### config.mk
export PLATFORM = ihp-sg13g2
export DESIGN_NAME = seq_detector_param
export DESIGN_NICKNAME = d
export VERILOG_FILES = /design/src/rtl/seq_det_pkg.sv /design/src/rtl/seq_hist_shreg.sv /design/src/rtl/seq_detector_param.sv
export SDC_FILE = /design/constraint.sdc
export NUM_CORES = 1
export LEC_CHECK = 0
export BUFFER_PORTS_ARGS = -buffer_cell sg13g2_buf_2
export CORE_MARGIN = 22
export CORE_UTILIZATION = 35
export CTS_CLUSTER_DIAMETER = 30
export DETAILED_ROUTE_END_ITERATION = 8
export PLACE_DENSITY_LB_ADDON = 0.1
export SETUP_SLACK_MARGIN = 0.3
export SYNTH_ARGS = -nofsm -noshare
export SYNTH_HDL_FRONTEND = slang
export SYNTH_HIERARCHICAL = 1
export SYNTH_SLANG_ARGS = --single-unit
export TNS_END_PERCENT = 100
### constraint.sdc
create_clock -name clk -period 1.9 [get_ports clk]
set_clock_uncertainty 0.15 [all_clocks]
set_input_delay 0.19 -clock clk [delete_from_list [all_inputs] [get_ports clk]]
set_output_delay 0.19 -clock clk [all_outputs]
set_load 0.005 [all_outputs]
### src/rtl/seq_det_pkg.sv
// seq_det_pkg: shared FSM state type, reset defaults and width helper for seq_detector_param
package seq_det_pkg;
    typedef enum logic [1:0] {HUNT = 2'd0, CMP = 2'd1, MATCH = 2'd2} state_t;
    localparam int DEF_MAX_LEN = 8;
    localparam int DEF_CNT_W = 8;
    localparam logic [DEF_MAX_LEN-1:0] DEF_PATTERN = 8'b0000_1011;
    localparam int DEF_LEN = 4;
    localparam logic DEF_OVERLAP = 1'b1;
    function automatic int len_w(input int max_len);
        return $clog2(max_len + 1);
    endfunction
endpackage

### src/rtl/seq_hist_shreg.sv
// seq_hist_shreg: serial history shift register with saturating fill counter
module seq_hist_shreg import seq_det_pkg::*; #(
    parameter int MAX_LEN = DEF_MAX_LEN,
    parameter int LW = len_w(MAX_LEN)
) (
    input  logic               clk,
    input  logic               reset_n,
    input  logic               i_clr,
    input  logic               i_en,
    input  logic               i_x,
    input  logic               i_fill_clr,
    output logic [MAX_LEN-1:0] o_hist_next,
    output logic [LW-1:0]      o_fill,
    output logic [LW-1:0]      o_fill_next
);
    // The oldest bit is never compared again once shifted, so only MAX_LEN-1 bits are stored
    logic [MAX_LEN-2:0] r_hist;
    logic [LW-1:0]      r_fill;
    assign o_hist_next = {r_hist, i_x};
    assign o_fill      = r_fill;
    assign o_fill_next = (r_fill == LW'(MAX_LEN)) ? r_fill : r_fill + 1'b1;
    always_ff @(posedge clk or negedge reset_n) begin
        if (!reset_n) begin
            r_hist <= '0;
            r_fill <= '0;
        end else if (i_clr) begin
            r_hist <= '0;
            r_fill <= '0;
        end else if (i_en) begin
            r_hist <= o_hist_next[MAX_LEN-2:0];
            r_fill <= i_fill_clr ? '0 : o_fill_next;
        end
    end
endmodule

### src/rtl/seq_detector_param.sv
// seq_detector_param: run-time programmable serial pattern detector with saturating match counter
module seq_detector_param #(
    parameter int                 MAX_LEN     = seq_det_pkg::DEF_MAX_LEN,
    parameter int                 CNT_W       = seq_det_pkg::DEF_CNT_W,
    parameter logic [MAX_LEN-1:0] DEF_PATTERN = MAX_LEN'(seq_det_pkg::DEF_PATTERN),
    parameter int                 DEF_LEN     = seq_det_pkg::DEF_LEN,
    parameter logic               DEF_OVERLAP = seq_det_pkg::DEF_OVERLAP,
    localparam int                LW          = seq_det_pkg::len_w(MAX_LEN)
) (
    input  logic               clk,
    input  logic               reset_n,
    input  logic               en,
    input  logic               x,
    input  logic               cfg_load,
    input  logic [MAX_LEN-1:0] cfg_pattern,
    input  logic [LW-1:0]      cfg_len,
    input  logic               cfg_overlap,
    input  logic               cnt_clr,
    output logic               z,
    output logic [CNT_W-1:0]   match_cnt,
    output logic               cfg_err
);
    import seq_det_pkg::*;
    logic [MAX_LEN-1:0] r_pattern;
    logic [LW-1:0]      r_len;
    logic               r_overlap;
    state_t             r_state;
    state_t             w_state_next;
    logic               w_cfg_ok;
    logic               w_load;
    logic               w_bit;
    logic               w_match;
    logic [MAX_LEN-1:0] w_hist_next;
    logic [MAX_LEN-1:0] w_mask;
    logic [LW-1:0]      w_fill;
    logic [LW-1:0]      w_fill_next;
    assign w_cfg_ok = (cfg_len != '0) && (cfg_len <= LW'(MAX_LEN));
    assign w_load   = cfg_load && w_cfg_ok;
    // Any cfg_load, accepted or not, discards the bit offered in the same cycle
    assign w_bit    = en && !cfg_load;
    for (genvar i = 0; i < MAX_LEN; i++) begin : g_mask
        assign w_mask[i] = LW'(i) < r_len;
    end
    assign w_match = w_bit && (w_fill_next >= r_len) && (((w_hist_next ^ r_pattern) & w_mask) == '0);
    seq_hist_shreg #(.MAX_LEN(MAX_LEN), .LW(LW)) u_hist (
        .clk        (clk),
        .reset_n    (reset_n),
        .i_clr      (w_load),
        .i_en       (w_bit),
        .i_x        (x),
        .i_fill_clr (w_match && !r_overlap),
        .o_hist_next(w_hist_next),
        .o_fill     (w_fill),
        .o_fill_next(w_fill_next)
    );
    always_comb begin
        w_state_next = w_load ? HUNT
                     : w_match ? MATCH
                     : w_bit ? ((w_fill_next >= r_len) ? CMP : HUNT)
                     : (r_state == MATCH) ? ((w_fill >= r_len) ? CMP : HUNT)
                     : r_state;
    end
    always_ff @(posedge clk or negedge reset_n) begin
        if (!reset_n) begin
            r_pattern <= DEF_PATTERN;
            r_len     <= LW'(DEF_LEN);
            r_overlap <= DEF_OVERLAP;
            r_state   <= HUNT;
            match_cnt <= '0;
            cfg_err   <= 1'b0;
        end else begin
            if (w_load) begin
                r_pattern <= cfg_pattern;
                r_len     <= cfg_len;
                r_overlap <= cfg_overlap;
            end
            r_state   <= w_state_next;
            cfg_err   <= cfg_load && !w_cfg_ok;
            match_cnt <= cnt_clr ? '0 : (w_match && match_cnt != '1) ? match_cnt + 1'b1 : match_cnt;
        end
    end
    assign z = (r_state == MATCH);
endmodule

==> impl_results.rst, run 1 <==
.. list-table::
   :header-rows: 1

   * - Metric
     - Value
   * - Reported leakage power
     - 358 nW
   * - Number of non-filler instances in the completed layout
     - 313
   * - Minimum clock period
     - between 1500 and 2000 ps
   * - Routed length on Metal4
     - around 140 um
   * - Syn Nets
     - 238
   * - Clk Latency, worst-skew pair
     - approximately 230 ps
   * - Max-slew violation count
     - 0
   * - Final clock period utilization by the worst path
     - between 80% and 90%
   * - Crit path capture type
     - register
   * - Synth unique cells
     - 31
   * - Flop and latch count out of synthesis
     - 35
   * - Proportion of synthesized chip area in sequential cells
     - between 40% and 50%
   * - DRC violation count after routing
     - 0
   * - Inserted Clock Buffers
     - 9
   * - Number of buffers inserted by port buffering
     - 28
   * - Max stage delay cell, worst path
     - sg13g2_dfrbpq_2
   * - Clock sink count
     - 35
   * - Measured slew at the worst slew-check pin
     - approximately 250 ps
   * - Count of mapped cells out of synthesis
     - approximately 220
   * - Final worst setup slack
     - about 190 ps
   * - Dominant synthesized flop cell
     - sg13g2_dfrbpq_1
   * - GRT overflow
     - 0
   * - Power, Total
     - ~1.8 mW
   * - Global-route wire length before repair
     - roughly 11,000 um
   * - Max-cap violations
     - 0
   * - Pre-CTS setup slack
     - about 190 ps
   * - Metal2 wire length
     - 3620 um
   * - Violation count after the first detailed-route iteration
     - 66
   * - Cell area power density
     - 397 nW/um^2
   * - Weighted congestion at the end of routability-driven global placement
     - between 0.5 and 0.6
   * - Netlist area before placement
     - between 3000 and 4000 sq um
   * - Wire length reported by the detailed router
     - between 6000 and 7000 um
   * - Number of tap cells added at floorplan
     - 0
   * - Placed Cells incl. Taps
     - around 260
   * - Die extent in y
     - roughly 150 um
   * - Path category of the worst min-delay check
     - in -> reg
   * - Initial Util
     - between 30 and 40%
   * - Number of antenna violations at the first check in global routing
     - 0
   * - Chip width
     - between 100 and 150 um
   * - Worst reg2reg path depth
     - 18
   * - Routed wire length per instance
     - approximately 22 um
   * - Core area
     - 9910 sq um
   * - Post-route antenna net violation count
     - 0
   * - Master cell of the clock root buffer
     - sg13g2_buf_4
   * - Count of endpoints failing hold in the final timing report
     - 0
   * - Hold Worst Slack
     - 11.9 ps
   * - Vias
     - about 1,700
   * - Top-Level Pins
     - 29
   * - VDD IR-drop max
     - approximately 0.0036 V
   * - Largest fanout of any net on the critical path
     - 4
   * - Ratio of cells with drive above 1 in the final layout
     - between 15 and 20%
   * - Run status
     - completed
   * - Number of nets at the end of the flow
     - about 330
   * - Final TNS setup
     - 0 ps
   * - Number of cells on the worst hold path
     - 3
   * - DP HPWL
     - 4970 um
   * - TritonRoute pass-1 iters
     - 4
   * - Sequential standard cell area
     - ~1700 sq um
   * - Critical path, cell by cell
     - nand3_1 > buf_1 > buf_1 > buf_1 > buf_1 > buf_1 > buf_1 > buf_1 > buf_1 > buf_1 > buf_1 > buf_1 > buf_1 > buf_1 > buf_1 > buf_2 > nand3b_1 > nand3_1
   * - Crit Path Class
     - reg -> reg
   * - Die area
     - around 21,000 sq um
   * - Endpoint arrival time on the critical path
     - 1670 ps
   * - Number of antenna cells inserted
     - 0
   * - Count of synthesis-stage warnings from yosys
     - 4
   * - Maximum achievable frequency
     - 585 MHz
   * - Pin count of the biggest net entering global routing
     - 9
   * - Rows
     - 26
   * - Deepest level of the CTS H-tree
     - 3
   * - Routed length on Metal3
     - 3240 um
   * - Worst-path clk slew
     - 40 ps
   * - Largest stage delay on the critical path
     - ~200 ps
   * - FF-to-FF setup slack
     - approximately 190 ps
   * - Area delta synth->final
     - 25.6%
   * - Most frequent cells in the layout
     - sg13g2_buf_1 (46), sg13g2_dfrbpq_1 (32), sg13g2_nand2_1 (31)
   * - Via density per instance
     - 5.53
   * - Worst Setup Start Kind
     - register
   * - GRT Resource Usage Total
     - under 10%
   * - Data required time at the worst endpoint
     - about 1900 ps
   * - TritonCTS clock tree
     - done
   * - Worst slew slack as a fraction of its limit
     - between 80% and 90%
   * - Area of the multi-input gates
     - 1730 sq um
   * - RSZ-0062 raised after global routing
     - yes
   * - Endpoints failing setup
     - 0
   * - Maximum count of clock buffers along a single path
     - 2
   * - Post-synthesis area per instance
     - 16.4 sq um
   * - Most common cell after layout, fill and taps aside
     - sg13g2_buf_1
   * - Number of global-route vias before repair
     - between 1,500 and 2,000
   * - Cell repeated most along the worst path
     - sg13g2_buf_1
   * - Number of max-fanout violations in the final report
     - 0
   * - Layout filler cell count
     - ~610
==> sequential cells by signal, summed over array words and instances (netlist names) <==
| name | flops |
|---|---|
| u_hist/r_hist | 7 |
| r_pattern | 8 |
| r_len | 4 |
| match_cnt | 8 |
| r_overlap | 1 |
| cfg_err | 1 |
| u_hist/o_fill | 4 |
| r_state | 2 |
==> through the flow <==
step | utilization [%] | cell area [sq um]
4_1_cts | 44.6 | 4420
3_3_place_gp | 39.3 | 3890
6_report | 45.5 | 4510
5_1_grt | 45.5 | 4510
2_1_floorplan | - | 3610
3_5_place_dp | 39.3 | 3890
==> final timing paths <==
kind / end / startpoint
worst max register to register: u_hist/o_fill[3]$_DFFE_PN0P_ / u_hist/o_fill[0]$_DFFE_PN0P_
min in group asynchronous: cfg_err$_DFF_PN0_ / reset_n
worst max-delay path: u_hist/o_fill[3]$_DFFE_PN0P_ / u_hist/o_fill[0]$_DFFE_PN0P_
worst min register to register: r_pattern[3]$_DFFE_PN1P_ / r_pattern[3]$_DFFE_PN1P_
max in group asynchronous: r_len[1]$_DFFE_PN0P_ / reset_n
worst min-delay path: u_hist/r_hist[0]$_DFFE_PN0P_ / x
==> cells by family after synthesis <==
family	share of synthesized area [%]
AOI/OAI and AO/OA	10.4
xor gates and xnor gates	4.85
buffers and inverters	4.55
DFF	47.7
muxes	7.12
and+or+nand+nor	25.4
==> critical path: cells and delay by family (launching register included) <==
kind,cells,cell delay [ps]
buffers and inverters,15,1000
DFF,1,200
and+or+nand+nor,3,240
==> layout make-up <==
cell class	count	share of cell area [%]
clock buffers	9	2.90
clock inverters	5	0.603
inverters	14	1.73
multi-input cells	161	38.3
flip-flops and latches	35	38.1
repair buffers	89	18.3
==> power breakdown <==
| group | switching (mW) | total [mW] | internal [mW] |
|---|---|---|---|
| Sequential | 0.0411 | 1.13 | 1.09 |
| Combinational | 0.149 | 0.297 | 0.148 |
| Clock | 0.179 | 0.360 | 0.181 |
| Total | 0.369 | 1.79 | 1.42 |
==> routing by layer <==
layer | GRT usage (%) | part of all wire (%) | vias up
Metal5 | 0 | 0 | -
Metal4 | 0.218 | 2.0 | 0
Metal3 | 8.08 | 46 | 20
Metal2 | 11.4 | 52 | 754
Metal1 | - | - | 957
==> timing repair <==
action	4_1_cts	5_1_grt
pin swaps	7	9
setup endpoints to repair	11	11
resized for setup	3	4
setup buffers	27	5
endpoints found under the hold margin	10	2
hold buffers	10	2
==> cell usage after synthesis, types with 3 or more instances <==
library cell / n / share of area [%]
sg13g2_nand2_1: 31 / 6.3
sg13g2_mux2_1: 13 / 6.6
sg13g2_nor4_2: 6 / 3.6
sg13g2_nand3b_1: 3 / 1.1
sg13g2_inv_1: 13 / 2.0
sg13g2_buf_2: 3 / 0.76
sg13g2_nor2_1: 15 / 3.0
sg13g2_xnor2_1: 6 / 2.4
sg13g2_nor2b_1: 15 / 3.8
sg13g2_o21ai_1: 13 / 3.3
sg13g2_a221oi_1: 3 / 1.2
sg13g2_nor3_1: 5 / 1.3
sg13g2_xor2_1: 6 / 2.4
sg13g2_nand2b_1: 7 / 1.8
sg13g2_dfrbpq_1: 35 / 48
sg13g2_a22oi_1: 4 / 1.2
sg13g2_a21o_1: 4 / 1.4
sg13g2_nand3_1: 6 / 1.5
sg13g2_and2_1: 3 / 0.76
sg13g2_buf_1: 4 / 0.81
sg13g2_a21oi_1: 13 / 3.3
No activity file was read; power rests on OpenSTA's default activity.
==> run 2, diff against run 1 <==
--- a/config.mk
+++ b/config.mk
@@ -11,6 +11,7 @@
 export CTS_CLUSTER_DIAMETER = 30
 export DETAILED_ROUTE_END_ITERATION = 8
 export PLACE_DENSITY_LB_ADDON = 0.1
+export REMOVE_ABC_BUFFERS = 1
 export SETUP_SLACK_MARGIN = 0.3
 export SYNTH_ARGS = -nofsm -noshare
 export SYNTH_HDL_FRONTEND = slang
==> constraint.sdc (replaced) <==
create_clock -name clk -period 1.9 [get_ports clk]
set_clock_uncertainty 0.15 [all_clocks]
set_input_delay 0.095 -clock clk [delete_from_list [all_inputs] [get_ports clk]]
set_output_delay 0.095 -clock clk [all_outputs]
set_load 0.005 [all_outputs]
==> run 2 against run 1 <==
  * First-iteration DRC count rose by 3.0%
  * Sequential share of layout area rose by 0.48 points
  * Routed wire length fell by 0.51%
  * Register-to-register slack improved by 96 ps
  * Total power rose by 0.79%
  * Sequential power barely moved
  * Critical path type unchanged
  * Critical endpoint is now u_hist/o_fill[2]$_DFFE_PN0P_
==> impl_results.rst, run 2 (synthesis gave the netlist of run 1 again) <==
.. list-table::
   :header-rows: 1

   * - Metric
     - Value
   * - Crit path capture type
     - register
   * - Violation count after the first detailed-route iteration
     - 68 (+3.0%)
   * - Clock sink count
     - 35 (unchanged)
   * - Core area
     - 9910 sq um (unchanged)
   * - Max-cap violations
     - 0 (unchanged)
   * - Measured slew at the worst slew-check pin
     - 245 ps (-6.55 ps)
   * - Number of buffers inserted by port buffering
     - 28 (unchanged)
   * - Final TNS setup
     - 0 ps (unchanged)
   * - Final clock period utilization by the worst path
     - 84.9% (-5.0 points)
   * - Initial Util
     - 36.3% (unchanged)
   * - Clk Latency, worst-skew pair
     - 230 ps (about the same)
   * - Number of nets at the end of the flow
     - 314 (-4.6%)
   * - Routed wire length per instance
     - 23.4 um (+4.5%)
   * - Placed Cells incl. Taps
     - 252 (-1.2%)
   * - Worst slew slack as a fraction of its limit
     - 90.2% (+0.26 points)
   * - Global-route wire length before repair
     - 10,800 um (-5.8%)
   * - Ratio of cells with drive above 1 in the final layout
     - 19.8% (+1.9 points)
   * - Chip width
     - 145 um (unchanged)
   * - Weighted congestion at the end of routability-driven global placement
     - 0.503 (-0.81%)
   * - Worst-path clk slew
     - 50 ps (about the same)
   * - Endpoint arrival time on the critical path
     - 1580 ps (-90 ps)
   * - Path category of the worst min-delay check
     - in -> reg
   * - Rows
     - 26 (unchanged)
   * - Pin count of the biggest net entering global routing
     - 9 (unchanged)
   * - Data required time at the worst endpoint
     - 1870 ps (about the same)
   * - Post-route cell area
     - 4460 sq um (-1.0%)
   * - Largest registers
     - match_cnt x8, r_pattern x8, u_hist/r_hist x7
   * - Inserted Clock Buffers
     - 9 (unchanged)
   * - RSZ-0062 raised after global routing
     - yes
   * - Max-slew violation count
     - 0 (unchanged)
   * - Die extent in y
     - 145 um (unchanged)
   * - Hold path startpoint
     - en
   * - Number of antenna violations at the first check in global routing
     - 0 (unchanged)
   * - Top-Level Pins
     - 29 (unchanged)
   * - Area after detailed placement
     - 3860 sq um (-0.79%)
   * - Critical register-to-register path startpoint
     - u_hist/o_fill[0]$_DFFE_PN0P_
   * - Number of antenna cells inserted
     - 0 (unchanged)
   * - Run status
     - completed
   * - Crit Path Class
     - reg -> reg
   * - Cell area power density
     - 404 nW/um^2 (+1.9%)
   * - GRT Resource Usage Total
     - 4.59% (-0.24 points)
   * - Maximum achievable frequency
     - 620 MHz (+5.9%)
   * - Endpoint of the most critical register-to-register path
     - u_hist/o_fill[2]$_DFFE_PN0P_
   * - Reported leakage power
     - 363 nW (+1.2%)
   * - VDD IR-drop max
     - 0.00392 V (+7.9%)
   * - Number of max-fanout violations in the final report
     - 0 (unchanged)
   * - Power, Total
     - 1.80 mW (+0.79%)
   * - Hold Path Sink
     - r_state[1]$_DFFE_PN0P_
   * - Post-layout utilization of the core
     - 45.1% (-0.48 points)
   * - GRT overflow
     - 0 (unchanged)
   * - FF-to-FF setup slack
     - 290 ps (+100 ps)
   * - Via density per instance
     - 5.65 (+2.1%)
   * - Die area
     - 21,100 sq um (unchanged)
   * - Maximum count of clock buffers along a single path
     - 2 (unchanged)
   * - TritonCTS clock tree
     - done
   * - Deepest level of the CTS H-tree
     - 3 (unchanged)
   * - Worst Setup Start Kind
     - register
   * - Area delta synth->final
     - 24.2%
   * - Post-route antenna net violation count
     - 0 (unchanged)
   * - Endpoints failing setup
     - 0 (unchanged)
   * - Number of cells on the worst hold path
     - 4 (+1)
   * - DRC violation count after routing
     - 0 (unchanged)
   * - Vias
     - 1,683 (-2.8%)
   * - Count of endpoints failing hold in the final timing report
     - 0 (unchanged)
   * - Number of global-route vias before repair
     - 1,714 (-10%)
   * - Worst reg2reg path depth
     - 11 (-7)
   * - Wire length reported by the detailed router
     - 6960 um (-0.51%)
   * - TritonRoute pass-1 iters
     - 4 (unchanged)
   * - DP HPWL
     - 5130 um (+3.2%)
   * - Number of tap cells added at floorplan
     - 0 (unchanged)
   * - Most frequent cells in the layout
     - sg13g2_nand2_1 (30), sg13g2_dfrbpq_1 (30), sg13g2_buf_2 (30)
   * - Minimum clock period
     - 1610 ps (-95.6 ps)
   * - Largest fanout of any net on the critical path
     - 5 (+1)
   * - Master cell of the clock root buffer
     - sg13g2_buf_4
   * - Number of non-filler instances in the completed layout
     - 298 (-4.8%)
==> run 2: changes by cell type in the layout (fill, tap and decap cells not counted) <==
cell                  before  now
sg13g2_dfrbpq_2            3    5
sg13g2_buf_4               9   10
sg13g2_buf_1              46   24
sg13g2_dlygate4sd3_1      12   19
sg13g2_dfrbpq_1           32   30
sg13g2_buf_8               1    0
sg13g2_nand2_2             0    1
sg13g2_nand2_1            31   30
==> run 2: stage by stage <==
step	worst slack, ps	hold slack (ps)
2_1_floorplan	171	26.3
4_1_cts	303	21.7
3_3_place_gp	155	86.5
3_5_place_dp	123	89.3
5_1_grt	200	41.9
6_report	287	26.4
==> run 2: area by class of cell <==
type	count	area, sq um
fill	606	5440
timing repair buffer	74	771
clock inverter	5	27.2
sequential	35	1720
clock buffer	9	131
inverter	14	78.0
multi-input combinational	161	1730
==> run 2: worst max-delay path by stage <==
stage                                            start                           end  slack (ps)  depth (start not counted)
after global placement    u_hist/o_fill[0]$_DFFE_PN0P_      match_cnt[5]$_DFFE_PN0P_         150                          9
after detailed placement  u_hist/o_fill[0]$_DFFE_PN0P_      match_cnt[5]$_DFFE_PN0P_         120                          9
after global routing      u_hist/o_fill[1]$_DFFE_PN0P_  u_hist/o_fill[2]$_DFFE_PN0P_         200                         11
after floorplan           u_hist/o_fill[0]$_DFFE_PN0P_  u_hist/o_fill[2]$_DFFE_PN0P_         170                         11
after CTS                                   cfg_len[2]  u_hist/r_hist[4]$_DFFE_PN0P_         300                          8
final                     u_hist/o_fill[0]$_DFFE_PN0P_  u_hist/o_fill[2]$_DFFE_PN0P_         290                         11
==> run 2: what timing repair did <==
action / CTS / global route
setup buffers: 9 / 4
resized for setup: 8 / 4
setup endpoints to repair: 12 / 24
cloned: 0 / 0
hold endpoints to repair: 23 / 0
pin swaps: 6 / 12
hold buffers: 19 / 0
==> run 2: per-layer routing <==
metal	track usage (%)	share of wire, %	wire length [um]
Metal2	10.9	53	3690
Metal4	0	0.91	63
Metal5	0	0	0
Metal3	7.81	46	3210
==> run 2: where the power goes <==
part           switching [mW]  internal [mW]
clock network           0.184          0.181
logic                   0.146          0.152
registers              0.0475           1.09
total                   0.377           1.43
==> run 2: worst max-delay path, stage by stage, from the launching register on <==
cell and delay, ps:
sg13g2_dfrbpq_2 210, sg13g2_buf_2 100, sg13g2_xor2_1 110, sg13g2_inv_1 60, sg13g2_a221oi_1 150, sg13g2_a21oi_1 90
sg13g2_a21o_1 140, sg13g2_or2_2 140, sg13g2_nor2_2 90, sg13g2_nor2_2 70, sg13g2_and2_1 80, sg13g2_a21o_1 110
==> run 3, diff against run 2 <==
==> constraint.sdc (replaced) <==
create_clock -name clk -period 1.3 [get_ports clk]
set_clock_uncertainty 0.15 [all_clocks]
set_input_delay 0.065 -clock clk [delete_from_list [all_inputs] [get_ports clk]]
set_output_delay 0.065 -clock clk [all_outputs]
set_load 0.005 [all_outputs]
==> run 3 against run 2 <==
  * The run now ends with setup timing unresolved
  * Final cell count is 15% higher
  * Combinational power is 76% higher
  * Clock power is 46% higher
  * Sequential power is 45% higher
  * Total power is 50% higher
  * Worst hold slack better by 14 ps
  * Sequential share of layout area is 3.2 points lower
  * Routed wire length is 5.0% higher
  * Critical path depth stayed put
  * Die area stayed put
  * Via count is 8.9% higher
  * Global-route usage is 0.25 points higher
  * Largest cell class unchanged
==> impl_results.rst, run 3 (synthesis gave the netlist of run 1 again) <==
.. list-table::
   :header-rows: 1

   * - Metric
     - Value
   * - Core area
     - 9910 sq um (unchanged)
   * - DRC violation count after routing
     - 0 (unchanged)
   * - Most common cell after layout, fill and taps aside
     - sg13g2_buf_1
   * - Logic gate share of total power
     - 19.4% (+2.9 points)
   * - Ratio of cells with drive above 1 in the final layout
     - 20.8% (+0.96 points)
   * - Max-slew violation count
     - 0 (unchanged)
   * - Inserted Clock Buffers
     - 9 (unchanged)
   * - Number of nets at the end of the flow
     - 358 (+14%)
   * - Die area
     - 21,100 sq um (unchanged)
   * - Clock sink count
     - 35 (unchanged)
   * - Number of buffers inserted by port buffering
     - 28 (unchanged)
   * - Largest stage delay on the critical path
     - 210 ps (about the same)
   * - Path category of the worst min-delay check
     - in -> reg
   * - Worst-path clk slew
     - 40 ps (about the same)
   * - VDD IR-drop max
     - 0.00479 V (+22%)
   * - Weighted congestion at the end of routability-driven global placement
     - 0.506 (+0.68%)
   * - Worst slew slack as a fraction of its limit
     - 90.5% (+0.29 points)
   * - Endpoint of the most critical register-to-register path
     - u_hist/o_fill[2]$_DFFE_PN0P_
   * - Sequential standard cell area
     - 1720 sq um (-0.21%)
   * - Top-Level Pins
     - 29 (unchanged)
   * - Crit path capture
     - u_hist/o_fill[2]$_DFFE_PN0P_
   * - Crit-path leading delay family
     - simple AND/OR/NAND/NOR gates
   * - Maximum achievable frequency
     - 642 MHz (+3.5%)
   * - Endpoint arrival time on the critical path
     - 1530 ps (-50 ps)
   * - Chip width
     - 145 um (unchanged)
   * - Master cell of the clock root buffer
     - sg13g2_buf_4
   * - CP Launch Point
     - u_hist/o_fill[0]$_DFFE_PN0P_
   * - Part of the total power dissipated in the clock network
     - 19.7% (-0.6 points)
   * - Critical path, cell by cell
     - nand3_1 > xnor2_1 > inv_1 > a221oi_1 > a21oi_1 > a21o_1 > or2_2 > nor2_2 > nor2_2 > and2_1 > a21o_1
   * - Data required time at the worst endpoint
     - 1270 ps (-600 ps)
   * - Critical register-to-register path startpoint
     - u_hist/o_fill[0]$_DFFE_PN0P_
   * - Largest registers
     - match_cnt x8, r_pattern x8, u_hist/r_hist x7
   * - Pre-CTS setup slack
     - -364 ps (-487 ps)
   * - Clk Latency, worst-skew pair
     - 230 ps (about the same)
   * - Via density per instance
     - 5.36 (-5.2%)
   * - Count of endpoints failing hold in the final timing report
     - 0 (unchanged)
   * - Max-cap violations
     - 0 (unchanged)
   * - TritonCTS clock tree
     - done
   * - Area delta synth->final
     - 35.2%
   * - Number of max-fanout violations in the final report
     - 0 (unchanged)
   * - GRT Resource Usage Total
     - 4.84% (+0.25 points)
   * - Pin count of the biggest net entering global routing
     - 9 (unchanged)
   * - Worst reg2reg path depth
     - 11 (unchanged)
   * - Power dissipated by switching net loads
     - 570 uW (+51%)
   * - Maximum count of clock buffers along a single path
     - 2 (unchanged)
   * - Initial Util
     - 36.3% (unchanged)
   * - Rows
     - 26 (unchanged)
   * - Reported leakage power
     - 338 nW (-6.9%)
   * - Deepest level of the CTS H-tree
     - 3 (unchanged)
   * - Final worst setup slack
     - -258 ps (-545 ps)
   * - Worst Setup Start Kind
     - register
   * - Sequential fraction of design power
     - 60.9% (-2.3 points)
   * - RSZ-0062 raised after global routing
     - yes
   * - Endpoints failing setup
     - 20 (+20)
   * - Count of buffering cells on the critical path with inverters included
     - 1 (-1)
   * - Placed Cells incl. Taps
     - 303 (+20%)
   * - Die extent in y
     - 145 um (unchanged)
   * - Crit Path Class
     - reg -> reg
   * - Number of tap cells added at floorplan
     - 0 (unchanged)
   * - Net switching fraction of the power
     - 21.1% (+0.18 points)
   * - Cell count along the critical path
     - 11 (unchanged)
   * - Violation count after the first detailed-route iteration
     - 71 (+4.4%)
   * - Wire length reported by the detailed router
     - 7300 um (+5.0%)
   * - Global-route wire length before repair
     - 11,400 um (+5.9%)
   * - Number of non-filler instances in the completed layout
     - 342 (+15%)
   * - Max stage delay cell, worst path
     - sg13g2_dfrbpq_2
   * - Number of global-route vias before repair
     - 1,909 (+11%)
   * - Number of antenna cells inserted
     - 0 (unchanged)
   * - Most frequent cells in the layout
     - sg13g2_buf_1 (60), sg13g2_buf_2 (35), sg13g2_dfrbpq_1 (32)
   * - Measured slew at the worst slew-check pin
     - 238 ps (-7.39 ps)
   * - Minimum clock period
     - 1560 ps (-55.0 ps)
   * - Crit path capture type
     - register
   * - DP HPWL
     - 5350 um (+4.3%)
   * - Power Internal
     - 2.13 mW (+50%)
   * - GRT overflow
     - 0 (unchanged)
   * - Post-route antenna net violation count
     - 0 (unchanged)
   * - Run status
     - complete, but fails checks
   * - Vias
     - 1,832 (+8.9%)
   * - FF-to-FF setup slack
     - -260 ps (-550 ps)
   * - Final clock period utilization by the worst path
     - 120% (+35 points)
   * - Area of the multi-input gates
     - 1750 sq um (+0.94%)
   * - Routed wire length per instance
     - 21.4 um (-8.5%)
   * - Number of antenna violations at the first check in global routing
     - 0 (unchanged)
   * - Violations in the final reports
     - setup timing
   * - Layout filler cell count
     - 611 (+0.83%)
   * - TritonRoute pass-1 iters
     - 4 (unchanged)
   * - Largest fanout of any net on the critical path
     - 5 (unchanged)
   * - Cell area power density
     - 557 nW/um^2 (+38%)
[run 3: timing repair]
item / 4_1_cts / 5_1_grt
setup buffers: 4 / 4
hold buffers: 17 / 4
pin swaps: 15 / 8
endpoints found under the setup margin: 17 / 33
endpoints found under the hold margin: 23 / 4
gates resized for setup: 11 / 8
[run 3: cell type report]
cell class	instances	area share, %
Sequential cell	35	35.4
Inverter	14	1.72
Timing Repair Buffer	118	23.6
Multi-Input combinational cell	161	36.0
Clock inverter	5	0.561
Clock buffer	9	2.69
[run 3: per-layer routing]
metal	vias up	track usage (%)	routed length [um]
Metal5	-	0	0
Metal4	0	0	67
Metal3	22	7.78	3200
Metal2	791	12.1	4040
Metal1	1019	-	-
[run 3: how the worst min path moves through the flow]
stage | cells past startpoint | startpoint | to | slack [ps]
floorplan | 1 | cfg_overlap | r_overlap$_DFFE_PN1P_ | -4
global placement | 2 | cfg_pattern[3] | r_pattern[3]$_DFFE_PN1P_ | 60
detailed placement | 2 | cfg_pattern[0] | r_pattern[0]$_DFFE_PN1P_ | 60
CTS | 5 | cfg_load | r_len[3]$_DFFE_PN0P_ | 20
global route | 5 | cfg_len[3] | cfg_err$_DFF_PN0_ | 40
finish | 5 | cfg_len[3] | cfg_err$_DFF_PN0_ | 40
[run 3: power by group through the flow]
stage                     Clock, mW  Sequential (mW)  Combinational, mW
after detailed placement          0             1.66              0.460
after CTS                     0.546             1.65              0.510
after global placement            0             1.66              0.462
after floorplan                   0             1.66              0.247
after global routing          0.591             1.66              0.579
final                         0.533             1.65              0.524
[run 3: worst register-to-register path, delay by kind of cell (launching register included)]
kind	cells	stage delay [ps]
flops	1	210
xor+xnor	1	120
compound gates	4	420
buf+inv	1	70
simple gates	5	480
[run 3: through the flow]
step | hold slack [ps] | setup TNS [ps] | utilization [%] | total power, mW | cell area, sq um
floorplan | -3.73 | -3680 | - | 1.91 | 3510
global placement | 56.0 | -3450 | 43.0 | 2.12 | 4260
detailed placement | 57.2 | -4050 | 43.0 | 2.12 | 4260
CTS | 15.5 | -2960 | 48.2 | 2.70 | 4780
global route | 37.7 | -5230 | 49.0 | 2.83 | 4860
finish | 40.6 | -3300 | 49.0 | 2.70 | 4860
